[src/rtl/acumulador_de_teclas_pkg.sv]
// Shared types and key codes for the keypad numeric-entry accumulator.
package acumulador_pkg;

  typedef enum logic [1:0] {
    ESPERA_TECLA  = 2'd0,
    PROCESSA      = 2'd1,
    ESPERA_SOLTAR = 2'd2
  } estado_t;

  localparam logic [3:0] TECLA_LIMPA    = 4'hF;
  localparam logic [3:0] TECLA_CONFIRMA = 4'hE;
  localparam logic [3:0] TECLA_APAGA    = 4'hA;

endpackage

[src/rtl/acumulador_de_teclas_if.sv]
// Keypad-side inputs and accumulator results bundled as one port.
interface acumulador_de_teclas_if #(
  parameter int N_DIGITOS = 4
);
  localparam int W  = 4 * N_DIGITOS;
  localparam int NW = $clog2(N_DIGITOS + 1);

  logic [3:0]    tecla_value;
  logic          tecla_valid;
  logic [W-1:0]  digitos;
  logic [NW-1:0] num_digitos;
  logic [W-1:0]  valor;
  logic          valor_valid;
  logic          erro;
  logic          timeout;

  modport master (
    output tecla_value, tecla_valid,
    input  digitos, num_digitos, valor, valor_valid, erro, timeout
  );

  modport slave (
    input  tecla_value, tecla_valid,
    output digitos, num_digitos, valor, valor_valid, erro, timeout
  );
endinterface

[src/rtl/acumulador_de_teclas_temporizador_inatividade.sv]
// Idle counter: raises expirou while enabled and the count sits at TIMEOUT_CICLOS-1.
module temporizador_inatividade #(
  parameter int TIMEOUT_CICLOS = 50_000_000
) (
  input  logic clk,
  input  logic rst,
  input  logic habilita,
  input  logic zera,
  output logic expirou
);
  localparam int CW = $clog2(TIMEOUT_CICLOS);

  logic [CW-1:0] cnt_q, cnt_d;

  always_comb begin
    cnt_d = cnt_q;
    if (zera)          cnt_d = '0;
    else if (habilita) cnt_d = cnt_q + 1'b1;
  end

  assign expirou = habilita && (cnt_q == CW'(TIMEOUT_CICLOS - 1));

  always_ff @(posedge clk) begin
    if (rst) cnt_q <= '0;
    else     cnt_q <= cnt_d;
  end
endmodule

[src/rtl/acumulador_de_teclas.sv]
// BCD numeric-entry accumulator: one action per key press (digit, clear, backspace, confirm).
// Optional idle auto-clear compiled in with ACUMULADOR_TIMEOUT_EN.
module acumulador_de_teclas
  import acumulador_pkg::*;
#(
  parameter int N_DIGITOS      = 4,
  parameter int TIMEOUT_CICLOS = 50_000_000
) (
  input logic clk,
  input logic rst,
  acumulador_de_teclas_if.slave bus
);
  localparam int W  = 4 * N_DIGITOS;
  localparam int NW = $clog2(N_DIGITOS + 1);
  localparam logic [NW-1:0] MAX_D = NW'(N_DIGITOS);

  if (N_DIGITOS < 1 || N_DIGITOS > 8) begin : g_chk_n
    $error("N_DIGITOS out of range");
  end
  if (TIMEOUT_CICLOS < 2) begin : g_chk_t
    $error("TIMEOUT_CICLOS must be at least 2");
  end

  estado_t       state_q, state_d;
  logic [3:0]    tecla_q, tecla_d;
  logic [W-1:0]  digitos_q, digitos_d;
  logic [NW-1:0] num_q, num_d;
  logic [W-1:0]  valor_q, valor_d;
  logic          vv_q, vv_d;
  logic          erro_q, erro_d;
  logic          to_q, to_d;
  logic          expirou;

`ifdef ACUMULADOR_TIMEOUT_EN
  logic habilita, zera;
  assign habilita = (state_q == ESPERA_TECLA) && (num_q != '0);
  // A press latched on the expiry edge wins: the counter simply restarts.
  assign zera     = !habilita || bus.tecla_valid || expirou;

  temporizador_inatividade #(.TIMEOUT_CICLOS(TIMEOUT_CICLOS)) u_temporizador (
    .clk      (clk),
    .rst      (rst),
    .habilita (habilita),
    .zera     (zera),
    .expirou  (expirou)
  );
`else
  assign expirou = 1'b0;
`endif

  always_comb begin
    state_d   = state_q;
    tecla_d   = tecla_q;
    digitos_d = digitos_q;
    num_d     = num_q;
    valor_d   = valor_q;
    vv_d      = 1'b0;
    erro_d    = 1'b0;
    to_d      = 1'b0;
    case (state_q)
      ESPERA_TECLA: begin
        if (bus.tecla_valid) begin
          tecla_d = bus.tecla_value;
          state_d = PROCESSA;
        end else if (expirou) begin
          digitos_d = '0;
          num_d     = '0;
          to_d      = 1'b1;
        end
      end
      PROCESSA: begin
        state_d = ESPERA_SOLTAR;
        if (tecla_q <= 4'd9) begin
          if (num_q < MAX_D) begin
            digitos_d = (digitos_q << 4) | W'(tecla_q);
            num_d     = num_q + 1'b1;
          end else begin
            erro_d = 1'b1;
          end
        end else begin
          case (tecla_q)
            TECLA_LIMPA: begin
              digitos_d = '0;
              num_d     = '0;
            end
            TECLA_CONFIRMA: begin
              if (num_q != '0) begin
                valor_d   = digitos_q;
                vv_d      = 1'b1;
                digitos_d = '0;
                num_d     = '0;
              end else begin
                erro_d = 1'b1;
              end
            end
            TECLA_APAGA: begin
              if (num_q != '0) begin
                digitos_d = digitos_q >> 4;
                num_d     = num_q - 1'b1;
              end
            end
            default: ;
          endcase
        end
      end
      default: begin
        if (!bus.tecla_valid) state_d = ESPERA_TECLA;
      end
    endcase
  end

  // Reset lands in ESPERA_SOLTAR so a key held through reset is ignored until released.
  always_ff @(posedge clk) begin
    if (rst) begin
      state_q   <= ESPERA_SOLTAR;
      tecla_q   <= '0;
      digitos_q <= '0;
      num_q     <= '0;
      valor_q   <= '0;
      vv_q      <= 1'b0;
      erro_q    <= 1'b0;
      to_q      <= 1'b0;
    end else begin
      state_q   <= state_d;
      tecla_q   <= tecla_d;
      digitos_q <= digitos_d;
      num_q     <= num_d;
      valor_q   <= valor_d;
      vv_q      <= vv_d;
      erro_q    <= erro_d;
      to_q      <= to_d;
    end
  end

  assign bus.digitos     = digitos_q;
  assign bus.num_digitos = num_q;
  assign bus.valor       = valor_q;
  assign bus.valor_valid = vv_q;
  assign bus.erro        = erro_q;
  assign bus.timeout     = to_q;
endmodule

[src/flat_wrapper.sv]
// flat-port wrapper written by rule: the top's interface ports become plain ports
module acumulador_de_teclas_flat import acumulador_pkg::*;
#(
  parameter int N_DIGITOS      = 4,
  parameter int TIMEOUT_CICLOS = 50_000_000
)
  (clk, rst, bus_tecla_value, bus_tecla_valid, bus_digitos, bus_num_digitos, bus_valor, bus_valor_valid, bus_erro, bus_timeout);
  acumulador_de_teclas_if #(.N_DIGITOS(N_DIGITOS)) bus_i ();
  input logic clk;
  input logic rst;
  input wire logic [$bits(bus_i.tecla_value)-1:0] bus_tecla_value;
  input wire logic [$bits(bus_i.tecla_valid)-1:0] bus_tecla_valid;
  output wire logic [$bits(bus_i.digitos)-1:0] bus_digitos;
  output wire logic [$bits(bus_i.num_digitos)-1:0] bus_num_digitos;
  output wire logic [$bits(bus_i.valor)-1:0] bus_valor;
  output wire logic [$bits(bus_i.valor_valid)-1:0] bus_valor_valid;
  output wire logic [$bits(bus_i.erro)-1:0] bus_erro;
  output wire logic [$bits(bus_i.timeout)-1:0] bus_timeout;
  assign bus_i.tecla_value = bus_tecla_value;
  assign bus_i.tecla_valid = bus_tecla_valid;
  assign bus_digitos = bus_i.digitos;
  assign bus_num_digitos = bus_i.num_digitos;
  assign bus_valor = bus_i.valor;
  assign bus_valor_valid = bus_i.valor_valid;
  assign bus_erro = bus_i.erro;
  assign bus_timeout = bus_i.timeout;
  acumulador_de_teclas #(.N_DIGITOS(N_DIGITOS), .TIMEOUT_CICLOS(TIMEOUT_CICLOS)) u_core (.clk(clk), .rst(rst), .bus(bus_i));
endmodule
[config.mk]
export PLATFORM = ihp-sg13g2
export DESIGN_NAME = acumulador_de_teclas_flat
export DESIGN_NICKNAME = d
export VERILOG_FILES = /design/src/rtl/acumulador_de_teclas_pkg.sv /design/src/rtl/acumulador_de_teclas_if.sv /design/src/rtl/acumulador_de_teclas_temporizador_inatividade.sv /design/src/rtl/acumulador_de_teclas.sv /design/src/flat_wrapper.sv
export SDC_FILE = /design/constraint.sdc
export NUM_CORES = 1
export LEC_CHECK = 0
export ABC_AREA = 0
export BUFFER_PORTS_ARGS = -buffer_cell sg13g2_buf_2
export CELL_PAD_IN_SITES_DETAIL_PLACEMENT = 1
export CELL_PAD_IN_SITES_GLOBAL_PLACEMENT = 2
export CORE_MARGIN = 22
export CORE_UTILIZATION = 37
export CTS_CLUSTER_DIAMETER = 60
export DETAILED_ROUTE_END_ITERATION = 10
export PLACE_DENSITY_LB_ADDON = 0.1
export SETUP_SLACK_MARGIN = 0.5
export SLEW_MARGIN = 40
export SYNTH_ARGS = -nofsm -noshare
export SYNTH_HDL_FRONTEND = slang
export SYNTH_HIERARCHICAL = 1
export SYNTH_SLANG_ARGS = --single-unit
[constraint.sdc]
create_clock -name clk -period 1.11 [get_ports clk]
set_input_delay 0.333 -clock clk [delete_from_list [all_inputs] [get_ports clk]]
set_output_delay 0.333 -clock clk [all_outputs]
set_load 0.005 [all_outputs]
==> results of run 1 <==
==> synthesized netlist by cell type <==
cell      count
or4_2         1
tiehi         1
nor2b_1      24
buf_1        12
buf_2         2
tielo         1
nor2_1        4
inv_1         5
a22oi_1       1
nand4_1       1
nor4_1        2
and4_1        2
a221oi_1      2
nand2b_1      2
nand2b_2      1
or2_1         2
buf_8         1
nor4_2        1
buf_4         2
nor3_1        6
a21o_1        1
a21oi_1      21
dfrbpq_1     43
or3_2         1
nand3_1      10
o21ai_1       2
nand2_2      10
a21oi_2      11
and2_1        5
or4_1         1
nand2_1      37
mux2_1       21
and3_1        1
==> metrics by stage <==
step / hold slack, ps / util
final: 285.5 / 0.5667
after global routing: 273.0 / 0.5667
after CTS: 272.5 / 0.5324
after detailed placement: 294.0 / 0.4678
after global placement: 288.6 / 0.4678
after floorplan: 280.9 / -
==> layout make-up <==
cell class | instances | area, um^2 | area share
multi-input combinational | 170 | 1911 | 0.3142
inverter | 5 | 39.92 | 0.006565
clock buffer | 11 | 145.2 | 0.02387
tie | 44 | 319.3 | 0.05252
clock inverter | 5 | 27.22 | 0.004476
timing repair buffer | 149 | 1479 | 0.2432
sequential | 43 | 2159 | 0.3551
==> metal layers <==
metal	wire, um	track usage	up-vias
Metal5	0	0	-
Metal4	56	0	0
Metal3	4113	0.09358	15
Metal1	-	-	1165
Metal2	5711	0.1573	935
==> cell usage in the layout (no fill, tap or decap), drive strengths merged <==
master and instances:
a21o 1, a21oi 32, a221oi 2, a22oi 1, and2 5, and3 1
and4 2, buf 160, dfrbpq 43, inv 10, mux2 21, nand2 47
nand2b 3, nand3 10, nand4 1, nor2 4, nor2b 24, nor3 6
nor4 3, o21ai 2, or2 2, or3 1, or4 2, tiehi 43
tielo 1
==> state kept, by name (all words and copies together) (netlist names) <==
register / flops
u_core/bus.valor: 16
u_core/bus.erro: 1
u_core/bus.valor_valid: 1
u_core/tecla_q: 4
u_core/state_q: 2
u_core/bus.digitos: 16
u_core/bus.num_digitos: 3
==> power groups by stage <==
stage | Combinational (W) | Sequential (W) | Clock [W]
after global placement | 0.000125 | 0.00214 | 0
final | 0.000155 | 0.00211 | 0.000723
after detailed placement | 0.000127 | 0.00214 | 0
after floorplan | 0.000103 | 0.00214 | 0
after global routing | 0.000173 | 0.00211 | 0.000815
after CTS | 0.000146 | 0.00211 | 0.000743
==> what timing repair did <==
action,CTS,global route
setup endpoints to repair,80,80
resized for setup,49,25
cloned,0,0
setup buffers,42,31
pin swaps,9,11
==> logic make-up after synthesis <==
group / after synthesis / share of synthesized area
multiplexers: 21 / 0.09259
flip-flops: 43 / 0.5119
AO/OA/AOI/OAI: 38 / 0.1023
AND/OR/NAND/NOR: 111 / 0.2447
buffers and inverters: 22 / 0.04497
other: 2 / 0.003527
==> worst reg2reg max path, stage delays in order, from the launching register on <==
cell and delay (ps):
dfrbpq_2 210, buf_1 90, nor3_2 60, nor4_2 140
buf_2 130, buf_8 80, buf_16 70, nand2_1 50
a21oi_1 70
==> path summary, 6_finish.rpt <==
| path | start | endpoint | slack [ps] | cells past startpoint |
|---|---|---|---|---|
| setup / recovery | u_core/bus.num_digitos[0] | u_core/bus.valor[6] | 80 | 8 |
| hold reg to reg | u_core/bus.digitos[12] | u_core/bus.valor[12] | 320 | 2 |
| hold / removal | bus_tecla_valid | u_core/state_q[0] | 290 | 3 |
| setup reg to reg | u_core/bus.num_digitos[0] | u_core/bus.valor[6] | 80 | 8 |
==> summary.md, run 1 <==
| Metric | Value |
|---|---|
| Pwr dens | `492.0 nW/um^2` |
| Unrepaired setup endpoints after global routing | `yes` |
| Core footprint | `10730 um^2` |
| Wire per inst | `roughly 23 um` |
| Setup violations, final | `0` |
| Drt pass-1 iters | `4` |
| Vias/cell | `4.953` |
| Placed cell count | `338` |
| Crit-path cells | `buf_1, nor3_2, nor4_2, buf_2, buf_8, buf_16, nand2_1, a21oi_1` |
| Worst setup EP type | `register` |
| Antenna violations before repair | `0` |
| RePlAce Congestion | `a little under 0.5` |
| Max Clock Skew | `13.37 ps` |
| Count of final max-slew check failures | `0` |
| CTS root buf | `buf_4` |
| Drt drc | `0` |
| Clock Latency Late Sink | `240 ps` |
| Chip height | `149.5 um` |
| H-tree levels | `3` |
| Crit path largest cell delay | `210 ps` |
| Worst Setup Start Kind | `register` |
| Worst slew pin tran | `201.3 ps` |
| Diode count | `0` |
| Place WS | `roughly 25 ps` |
| Required time of the critical path | `around 1200 ps` |
| Rel. slew slack | `0.9197` |
| Crit path buffers/inverters | `4` |
| Clk pwr share | `0.242` |
| Crit share post-route | `0.9274` |
| Mapped Cells | `237` |
| Die Wd | `149.5 um` |
| Combinational share of power | `0.052` |
| GRT overflow | `0` |
| CTS tree | `done` |
| Well tap count | `0` |
| CTS clk-pin slew, worst paths | `60 ps` |
| Worst EP arrival | `1140 ps` |
| Crit Path Class | `reg -> reg` |
| Hold crit path type | `in -> reg` |
| I/O pin count | `45` |
| Max stage delay cell, worst path | `dfrbpq_2` |
| Antenna-violating nets left | `0` |
| Sum Neg Setup Slack | `0 ps` |
| Max-fanout violation count | `0` |
| GRT Util Overall | `0.06079` |
| Fmax achieved | `971.4 MHz` |
| Total of max-cap violations | `0` |
| Mean Syn Cell Area | `approximately 17 um^2` |
| Netlist cell types | `33` |
| Status | `completed` |
| Std cell rows | `27` |
| Tot Pwr | `0.002992 W` |
| Sequential element share of the synthesized area | `0.5119` |
| Leading post-synthesis cells by cell area | `dfrbpq_1 51%, mux2_1 9.3%, nand2_1 6.5%` |
| Die Area | `22340 um^2` |
| Clock sink count | `between 40 and 50` |
| DR vias | `2115` |
| Total wire length | `9881 um` |
| Starting DRT DRC Count | `87` |
| Fin nets | `429` |
| First-pass GRT wire length | `between 15000 and 20000 um` |
| Largest net degree at the start of global routing | `9` |
| TritonCTS buffer count | `9` |
| Worst IR drop on VDD | `5.139 mV` |
| Delay-heaviest family, CP | `buffers and inverters` |
| Yosys reg bits | `43` |
| P_int | `0.002510 W` |
| Sw Ratio | `0.1610` |
| Fill count | `723` |
| Dpl cell area | `5019 um^2` |
| Post-DP HPWL | `~6900 um` |
| Yosys warns | `4` |
| Leak | `290.1 nW` |
| IO buf count | `43` |
| Starting Density | `0.3836` |
| Worst Path Max Fanout | `8` |
| Vias in the first global route | `2272` |
| Hold Buf Count CTS | `0` |
| Layout Cell Area excl Fill | `6080 um^2` |
| Dominant cell type by area after synthesis | `dfrbpq_1` |
| P&R area growth vs syn | `47.75%` |
| Hold Vio Cnt, Final | `0` |
| Mapped Area | `4115 um^2` |
| PnR worst setup slack | `80.57 ps` |
| Synth top area share | `0.5119` |
| Post-layout min period | `1029 ps` |
| Non-filler cells, final | `around 430` |
| Clock buffer depth | `2` |
| Share of cells above drive strength 1 | `0.3677` |
| Psw | `around 0.00048 W` |
| Register share of total power | `0.706` |
(Power assumes the default switching activity.)
==> inputs of run 2 (changes only) <==
GPL_TIMING_DRIVEN = 0   (was default)
clock period = 1.1 ns   (was 1.11 ns; I/O delays follow)
==> summary.md, run 2 (synthesis results as in run 1) <==
| Metric | Value |
|---|---|
| Crit path largest cell delay | `220 ps (about the same)` |
| Total of max-cap violations | `0 (unchanged)` |
| Worst EP arrival | `1270 ps (+130 ps)` |
| Dpl cell area | `5138 um^2 (+2.4%)` |
| Diode count | `0 (unchanged)` |
| Die Area | `22340 um^2 (unchanged)` |
| Layout Cell Area excl Fill | `7018 um^2 (+15%)` |
| Chip height | `149.5 um (unchanged)` |
| TritonCTS buffer count | `9 (unchanged)` |
| Multi-input logic area | `1983 um^2 (+3.8%)` |
| IO buf count | `43 (unchanged)` |
| Reg2reg path depth | `7 (-1)` |
| First-pass GRT wire length | `16470 um (+9.5%)` |
| I/O pin count | `45 (unchanged)` |
| Most frequent CP cell | `buf_8` |
| GRT Util Overall | `0.06976 (+0.008977)` |
| Required time of the critical path | `1210 ps (about the same)` |
| Hold_ws | `273.5 ps (-11.98 ps)` |
| Crit share post-route | `1.053 (+0.1256)` |
| CTS root buf | `buf_4` |
| Clock sink count | `43 (unchanged)` |
| H-tree levels | `3 (unchanged)` |
| Unrepaired setup endpoints after global routing | `yes` |
| Std cell rows | `27 (unchanged)` |
| Commonest non-fill, non-tap cells in the layout | `89 x buf_1, 43 x tiehi, 41 x buf_2` |
| Critical path origin | `u_core/tecla_q[3]` |
| Reg2reg setup slack | `-60 ps (-140 ps)` |
| Fin nets | `453 (+5.6%)` |
| Worst Setup Start Kind | `register` |
| Worst IR drop on VDD | `3.423 mV (-33%)` |
| RR Startpoint | `u_core/tecla_q[3]` |
| Rel. slew slack | `0.9261 (+0.006425)` |
| Worst slew pin tran | `185.2 ps (-16.11 ps)` |
| Clock Latency Late Sink | `240 ps (about the same)` |
| Hold EP | `u_core/state_q[0]` |
| Leak | `248.4 nW (-14%)` |
| CTS clk-pin slew, worst paths | `50 ps (about the same)` |
| Die Wd | `149.5 um (unchanged)` |
| Count of final max-slew check failures | `0 (unchanged)` |
| Post-DP HPWL | `7041 um (+1.9%)` |
| Sum Neg Setup Slack | `-736.0 ps (-736.0 ps)` |
| Vias/cell | `5.058 (+2.1%)` |
| CTS tree | `done` |
| Final core occ | `0.6542 (+0.08743)` |
| Hold path cells | `3 (unchanged)` |
| Clock buffer depth | `2 (unchanged)` |
| P&R area growth vs syn | `70.55%` |
| Storage element area | `2152 um^2 (-0.34%)` |
| Core footprint | `10730 um^2 (unchanged)` |
| Setup violations, final | `17 (+17)` |
| Total wire length | `12060 um (+22%)` |
| Crit-path cells | `and2_1, buf_8, nand3_1, buf_1, a21oi_2, buf_8, mux2_1` |
| Antenna-violating nets left | `0 (unchanged)` |
| Antenna violations before repair | `0 (unchanged)` |
| Starting Density | `0.3836 (unchanged)` |
| Share of cells above drive strength 1 | `0.4080 (+0.04030)` |
| Worst Path Max Fanout | `8 (unchanged)` |
| GRT overflow | `0 (unchanged)` |
| Post-layout min period | `1158 ps (+128.9 ps)` |
| Max-fanout violation count | `0 (unchanged)` |
| Hold Vio Cnt, Final | `0 (unchanged)` |
| Reg-to-Reg End | `u_core/bus.digitos[9]` |
| Max stage delay cell, worst path | `dfrbpq_2` |
| Status | `finished, violations left` |
| Hold crit path type | `in -> reg` |
| Crit Path Class | `reg -> reg` |
| Max Clock Skew | `9.817 ps (-3.555 ps)` |
| Most common cell after layout, fill and taps aside | `buf_1` |
| Wire per inst | `26.73 um (+16%)` |
| Fill count | `677 (-6.4%)` |
| Starting DRT DRC Count | `142 (+63%)` |
| Fmax achieved | `863.3 MHz (-11%)` |
| PnR worst setup slack | `-58.35 ps (-138.9 ps)` |
| Drt pass-1 iters | `4 (unchanged)` |
| Well tap count | `0 (unchanged)` |
| Largest net degree at the start of global routing | `9 (unchanged)` |
| Failing checks | `setup timing` |
| Vias in the first global route | `2274 (+0.088%)` |
| Pwr dens | `441.8 nW/um^2 (-10%)` |
| Crit path buffers/inverters | `3 (-1)` |
| Drt drc | `0 (unchanged)` |
| Worst setup EP type | `register` |
| HP Start | `bus_tecla_valid` |
| Delay-heaviest family, CP | `buffers and inverters` |
| RePlAce Congestion | `0.4833 (-0.21%)` |
| DR vias | `2281 (+7.8%)` |
-- run 2: stage by stage --
step	cells	setup slack (ps)	power, W
6_report	451	-58.35	0.003101
5_1_grt	451	-108.2	0.003198
4_1_cts	421	-7.730	0.003100
3_5_place_dp	336	-557.1	0.002306
3_3_place_gp	322	-158.6	0.002296
2_1_floorplan	279	111.1	0.002263
-- run 2: what timing repair did --
action                     4_1_cts  5_1_grt
pin swaps                       31       16
gates resized for setup        106       26
hold buffers                     0        0
setup buffers                   69       30
setup endpoints to repair       80       80
-- run 2: how the worst max path moves through the flow --
| stage | to | slack, ps | depth (start not counted) |
|---|---|---|---|
| 2_1_floorplan | u_core/bus.valor[4] | 110 | 5 |
| 3_3_place_gp | u_core/bus.valor[11] | -160 | 5 |
| 3_5_place_dp | u_core/bus.valor[8] | -560 | 8 |
| 4_1_cts | u_core/bus.digitos[7] | -8 | 7 |
| 5_1_grt | u_core/bus.digitos[9] | -110 | 8 |
| 6_report | u_core/bus.digitos[9] | -60 | 7 |
-- run 2: cell type report --
| type | count | area share |
|---|---|---|
| buffer | 17 | 0.05714 |
| clock buffer | 11 | 0.02068 |
| clock inverter | 5 | 0.003878 |
| inverter | 5 | 0.005688 |
| multi-input combinational | 170 | 0.2826 |
| sequential | 43 | 0.3066 |
| tie | 44 | 0.04550 |
| timing repair buffer | 156 | 0.2779 |
-- run 2: worst min-delay path: stages --
cell and delay [ps]:
buf_2 90, inv_8 30, nor4_2 30
-- run 2: power by group --
group	internal, W	switching, W
Sequential	0.00212	0.00000711
Combinational	0.000127	0.000107
Clock	0.000335	0.000399
Total	0.00259	0.000514
-- run 2: routing by layer --
layer / global-route usage / routed length, um / vias up
Metal4: 0 / 203 / 0
Metal3: 0.1049 / 4883 / 38
Metal1: - / - / 1222
Metal5: 0 / 0 / -
Metal2: 0.1838 / 6968 / 1021
==> inputs of run 3 (changes only) <==
SETUP_SLACK_MARGIN = 0.4   (was 0.5)
==> summary.md, run 3 (synthesis results as in run 1) <==
| Metric | Value |
|---|---|
| Register share of total power | `0.689 (+0.002)` |
| Max-fanout violation count | `0 (unchanged)` |
| Fill count | `690 (+1.9%)` |
| Vias in the first global route | `2291 (+0.75%)` |
| Clock sink count | `43 (unchanged)` |
| Worst Path Max Fanout | `8 (unchanged)` |
| Largest net degree at the start of global routing | `9 (unchanged)` |
| Clock buffer depth | `2 (unchanged)` |
| Drt pass-1 iters | `4 (unchanged)` |
| H-tree levels | `3 (unchanged)` |
| Well tap count | `0 (unchanged)` |
| Multi-input logic area | `1989 um^2 (+0.27%)` |
| Setup violations, final | `25 (+8)` |
| Starting DRT DRC Count | `113 (-20%)` |
| Storage element area | `2152 um^2 (unchanged)` |
| Dpl cell area | `5138 um^2 (unchanged)` |
| Placed cell count | `336 (unchanged)` |
| Drt drc | `0 (unchanged)` |
| Antenna-violating nets left | `0 (unchanged)` |
| PnR worst setup slack | `-28.86 ps (+29.49 ps)` |
| Worst slew pin tran | `195.9 ps (+10.67 ps)` |
| First-pass GRT wire length | `16370 um (-0.57%)` |
| Diode count | `0 (unchanged)` |
| Fmax achieved | `885.8 MHz (+2.6%)` |
| Total of max-cap violations | `0 (unchanged)` |
| GRT Util Overall | `0.06912 (-0.0006379)` |
| Metal4 routed WL | `169 um (-17%)` |
| Worst IR drop on VDD | `6.857 mV (+100%)` |
| Most common cell after layout, fill and taps aside | `buf_1` |
| Wl on Metal2 | `6563 um (-5.8%)` |
| Commonest non-fill, non-tap cells in the layout | `83 x buf_1, 45 x buf_2, 43 x tiehi` |
| Layout Cell Area excl Fill | `6916 um^2 (-1.4%)` |
| Non-filler cells, final | `447 (-0.89%)` |
| IO buf count | `43 (unchanged)` |
| Hold Vio Cnt, Final | `0 (unchanged)` |
| Final core occ | `0.6447 (-0.009471)` |
| Count of final max-slew check failures | `0 (unchanged)` |
| Worst setup EP type | `register` |
| Hold crit path type | `in -> reg` |
| P_int | `0.002585 W (about the same)` |
| Std cell rows | `27 (unchanged)` |
| I/O pin count | `45 (unchanged)` |
| Wire per inst | `25.94 um (-2.9%)` |
| Clk pwr share | `0.236 (about the same)` |
| Chip height | `149.5 um (unchanged)` |
| Crit Path Class | `reg -> reg` |
| Vias/cell | `5.067 (+0.19%)` |
| Unrepaired setup endpoints after global routing | `yes` |
| P&R area growth vs syn | `68.08%` |
| Worst Setup Start Kind | `register` |
| CTS tree | `done` |
| RePlAce Congestion | `0.4833 (unchanged)` |
| TritonCTS buffer count | `9 (unchanged)` |
| GRT overflow | `0 (unchanged)` |
| Antenna violations before repair | `0 (unchanged)` |
| Worst EP arrival | `1250 ps (-20 ps)` |
| CTS clk-pin slew, worst paths | `50 ps (about the same)` |
| Required time of the critical path | `1220 ps (about the same)` |
| Starting Density | `0.3836 (unchanged)` |
| Hold Buf Count CTS | `0 (unchanged)` |
| CTS root buf | `buf_4` |
| Post-layout min period | `1129 ps (-29.49 ps)` |
| Share of cells above drive strength 1 | `0.4183 (+0.01036)` |
| Metal3 WL | `4863 um (-0.41%)` |
| Status | `finished, violations left` |
| Psw | `0.0005100 W (-0.75%)` |
| Clock Latency Late Sink | `240 ps (about the same)` |
| Die Area | `22340 um^2 (unchanged)` |
| Fin nets | `449 (-0.88%)` |
| Die Wd | `149.5 um (unchanged)` |
| Pwr dens | `447.5 nW/um^2 (+1.3%)` |
| Total wire length | `11600 um (-3.8%)` |
| Rel. slew slack | `0.9219 (-0.004256)` |
| Leak | `251.5 nW (+1.3%)` |
| Core footprint | `10730 um^2 (unchanged)` |
| Sw Ratio | `0.1648 (-0.0009520)` |
| Crit share post-route | `1.026 (-0.02681)` |
| Failing checks | `setup timing` |
| Post-DP HPWL | `7041 um (unchanged)` |
| DR vias | `2265 (-0.70%)` |
| Combinational share of power | `0.075 (about the same)` |
| Max Clock Skew | `8.122 ps (-1.695 ps)` |
run 3: per-stage QoR:
step	TNS, ps	setup WS, ps	power [W]	hold WS, ps
after global routing	-1640	-71.38	0.003197	245.5
after CTS	-28.32	-7.730	0.003097	263.1
final	-408.5	-28.86	0.003095	273.3
after floorplan	0	111.1	0.002263	280.9
after global placement	-2299	-158.6	0.002296	285.7
after detailed placement	-16140	-557.1	0.002306	287.1
run 3: per-layer routing:
layer	track usage	part of all wire
Metal2	0.1794	0.57
Metal3	0.1054	0.42
Metal4	0.0008414	0.015
Metal5	0	0.000086
run 3: path summary, 6_finish.rpt:
kind	startpoint	end	slack [ps]	cells past startpoint
worst max register to register	u_core/bus.num_digitos[0]	u_core/bus.digitos[1]	-30	7
worst min-delay path	bus_tecla_valid	u_core/state_q[0]	270	3
worst min register to register	u_core/state_q[0]	u_core/state_q[0]	350	2
worst max-delay path	u_core/bus.num_digitos[0]	u_core/bus.digitos[1]	-30	7
run 3: worst max-delay path, stage by stage (launching register included):
cell	delay, ps
dfrbpq_2	200
buf_8	80
or4_1	220
nand3_1	70
a21o_1	130
buf_8	80
buf_16	70
mux2_1	150
run 3: layout make-up:
type,count,area share
flip-flops and latches,43,0.3111
clock inverters,5,0.003935
plain buffers,17,0.05666
clock buffers,11,0.02099
repair buffers,152,0.2678
tie cells,44,0.04617
multi-input cells,170,0.2875
inverters,5,0.005771
run 3: power by group through the flow:
stage | combinational, W | clock (W) | sequential, W
after floorplan | 0.000105 | 0 | 0.00216
after global placement | 0.000134 | 0 | 0.00216
after detailed placement | 0.000145 | 0 | 0.00216
after CTS | 0.000210 | 0.000757 | 0.00213
after global routing | 0.000250 | 0.000817 | 0.00213
final | 0.000231 | 0.000732 | 0.00213
run 3: timing repair:
item | 4_1_cts | 5_1_grt
resized for setup | 105 | 21
setup buffers | 69 | 26
gates cloned | 0 | 0
endpoints found under the setup margin | 80 | 78
pin swaps | 29 | 23
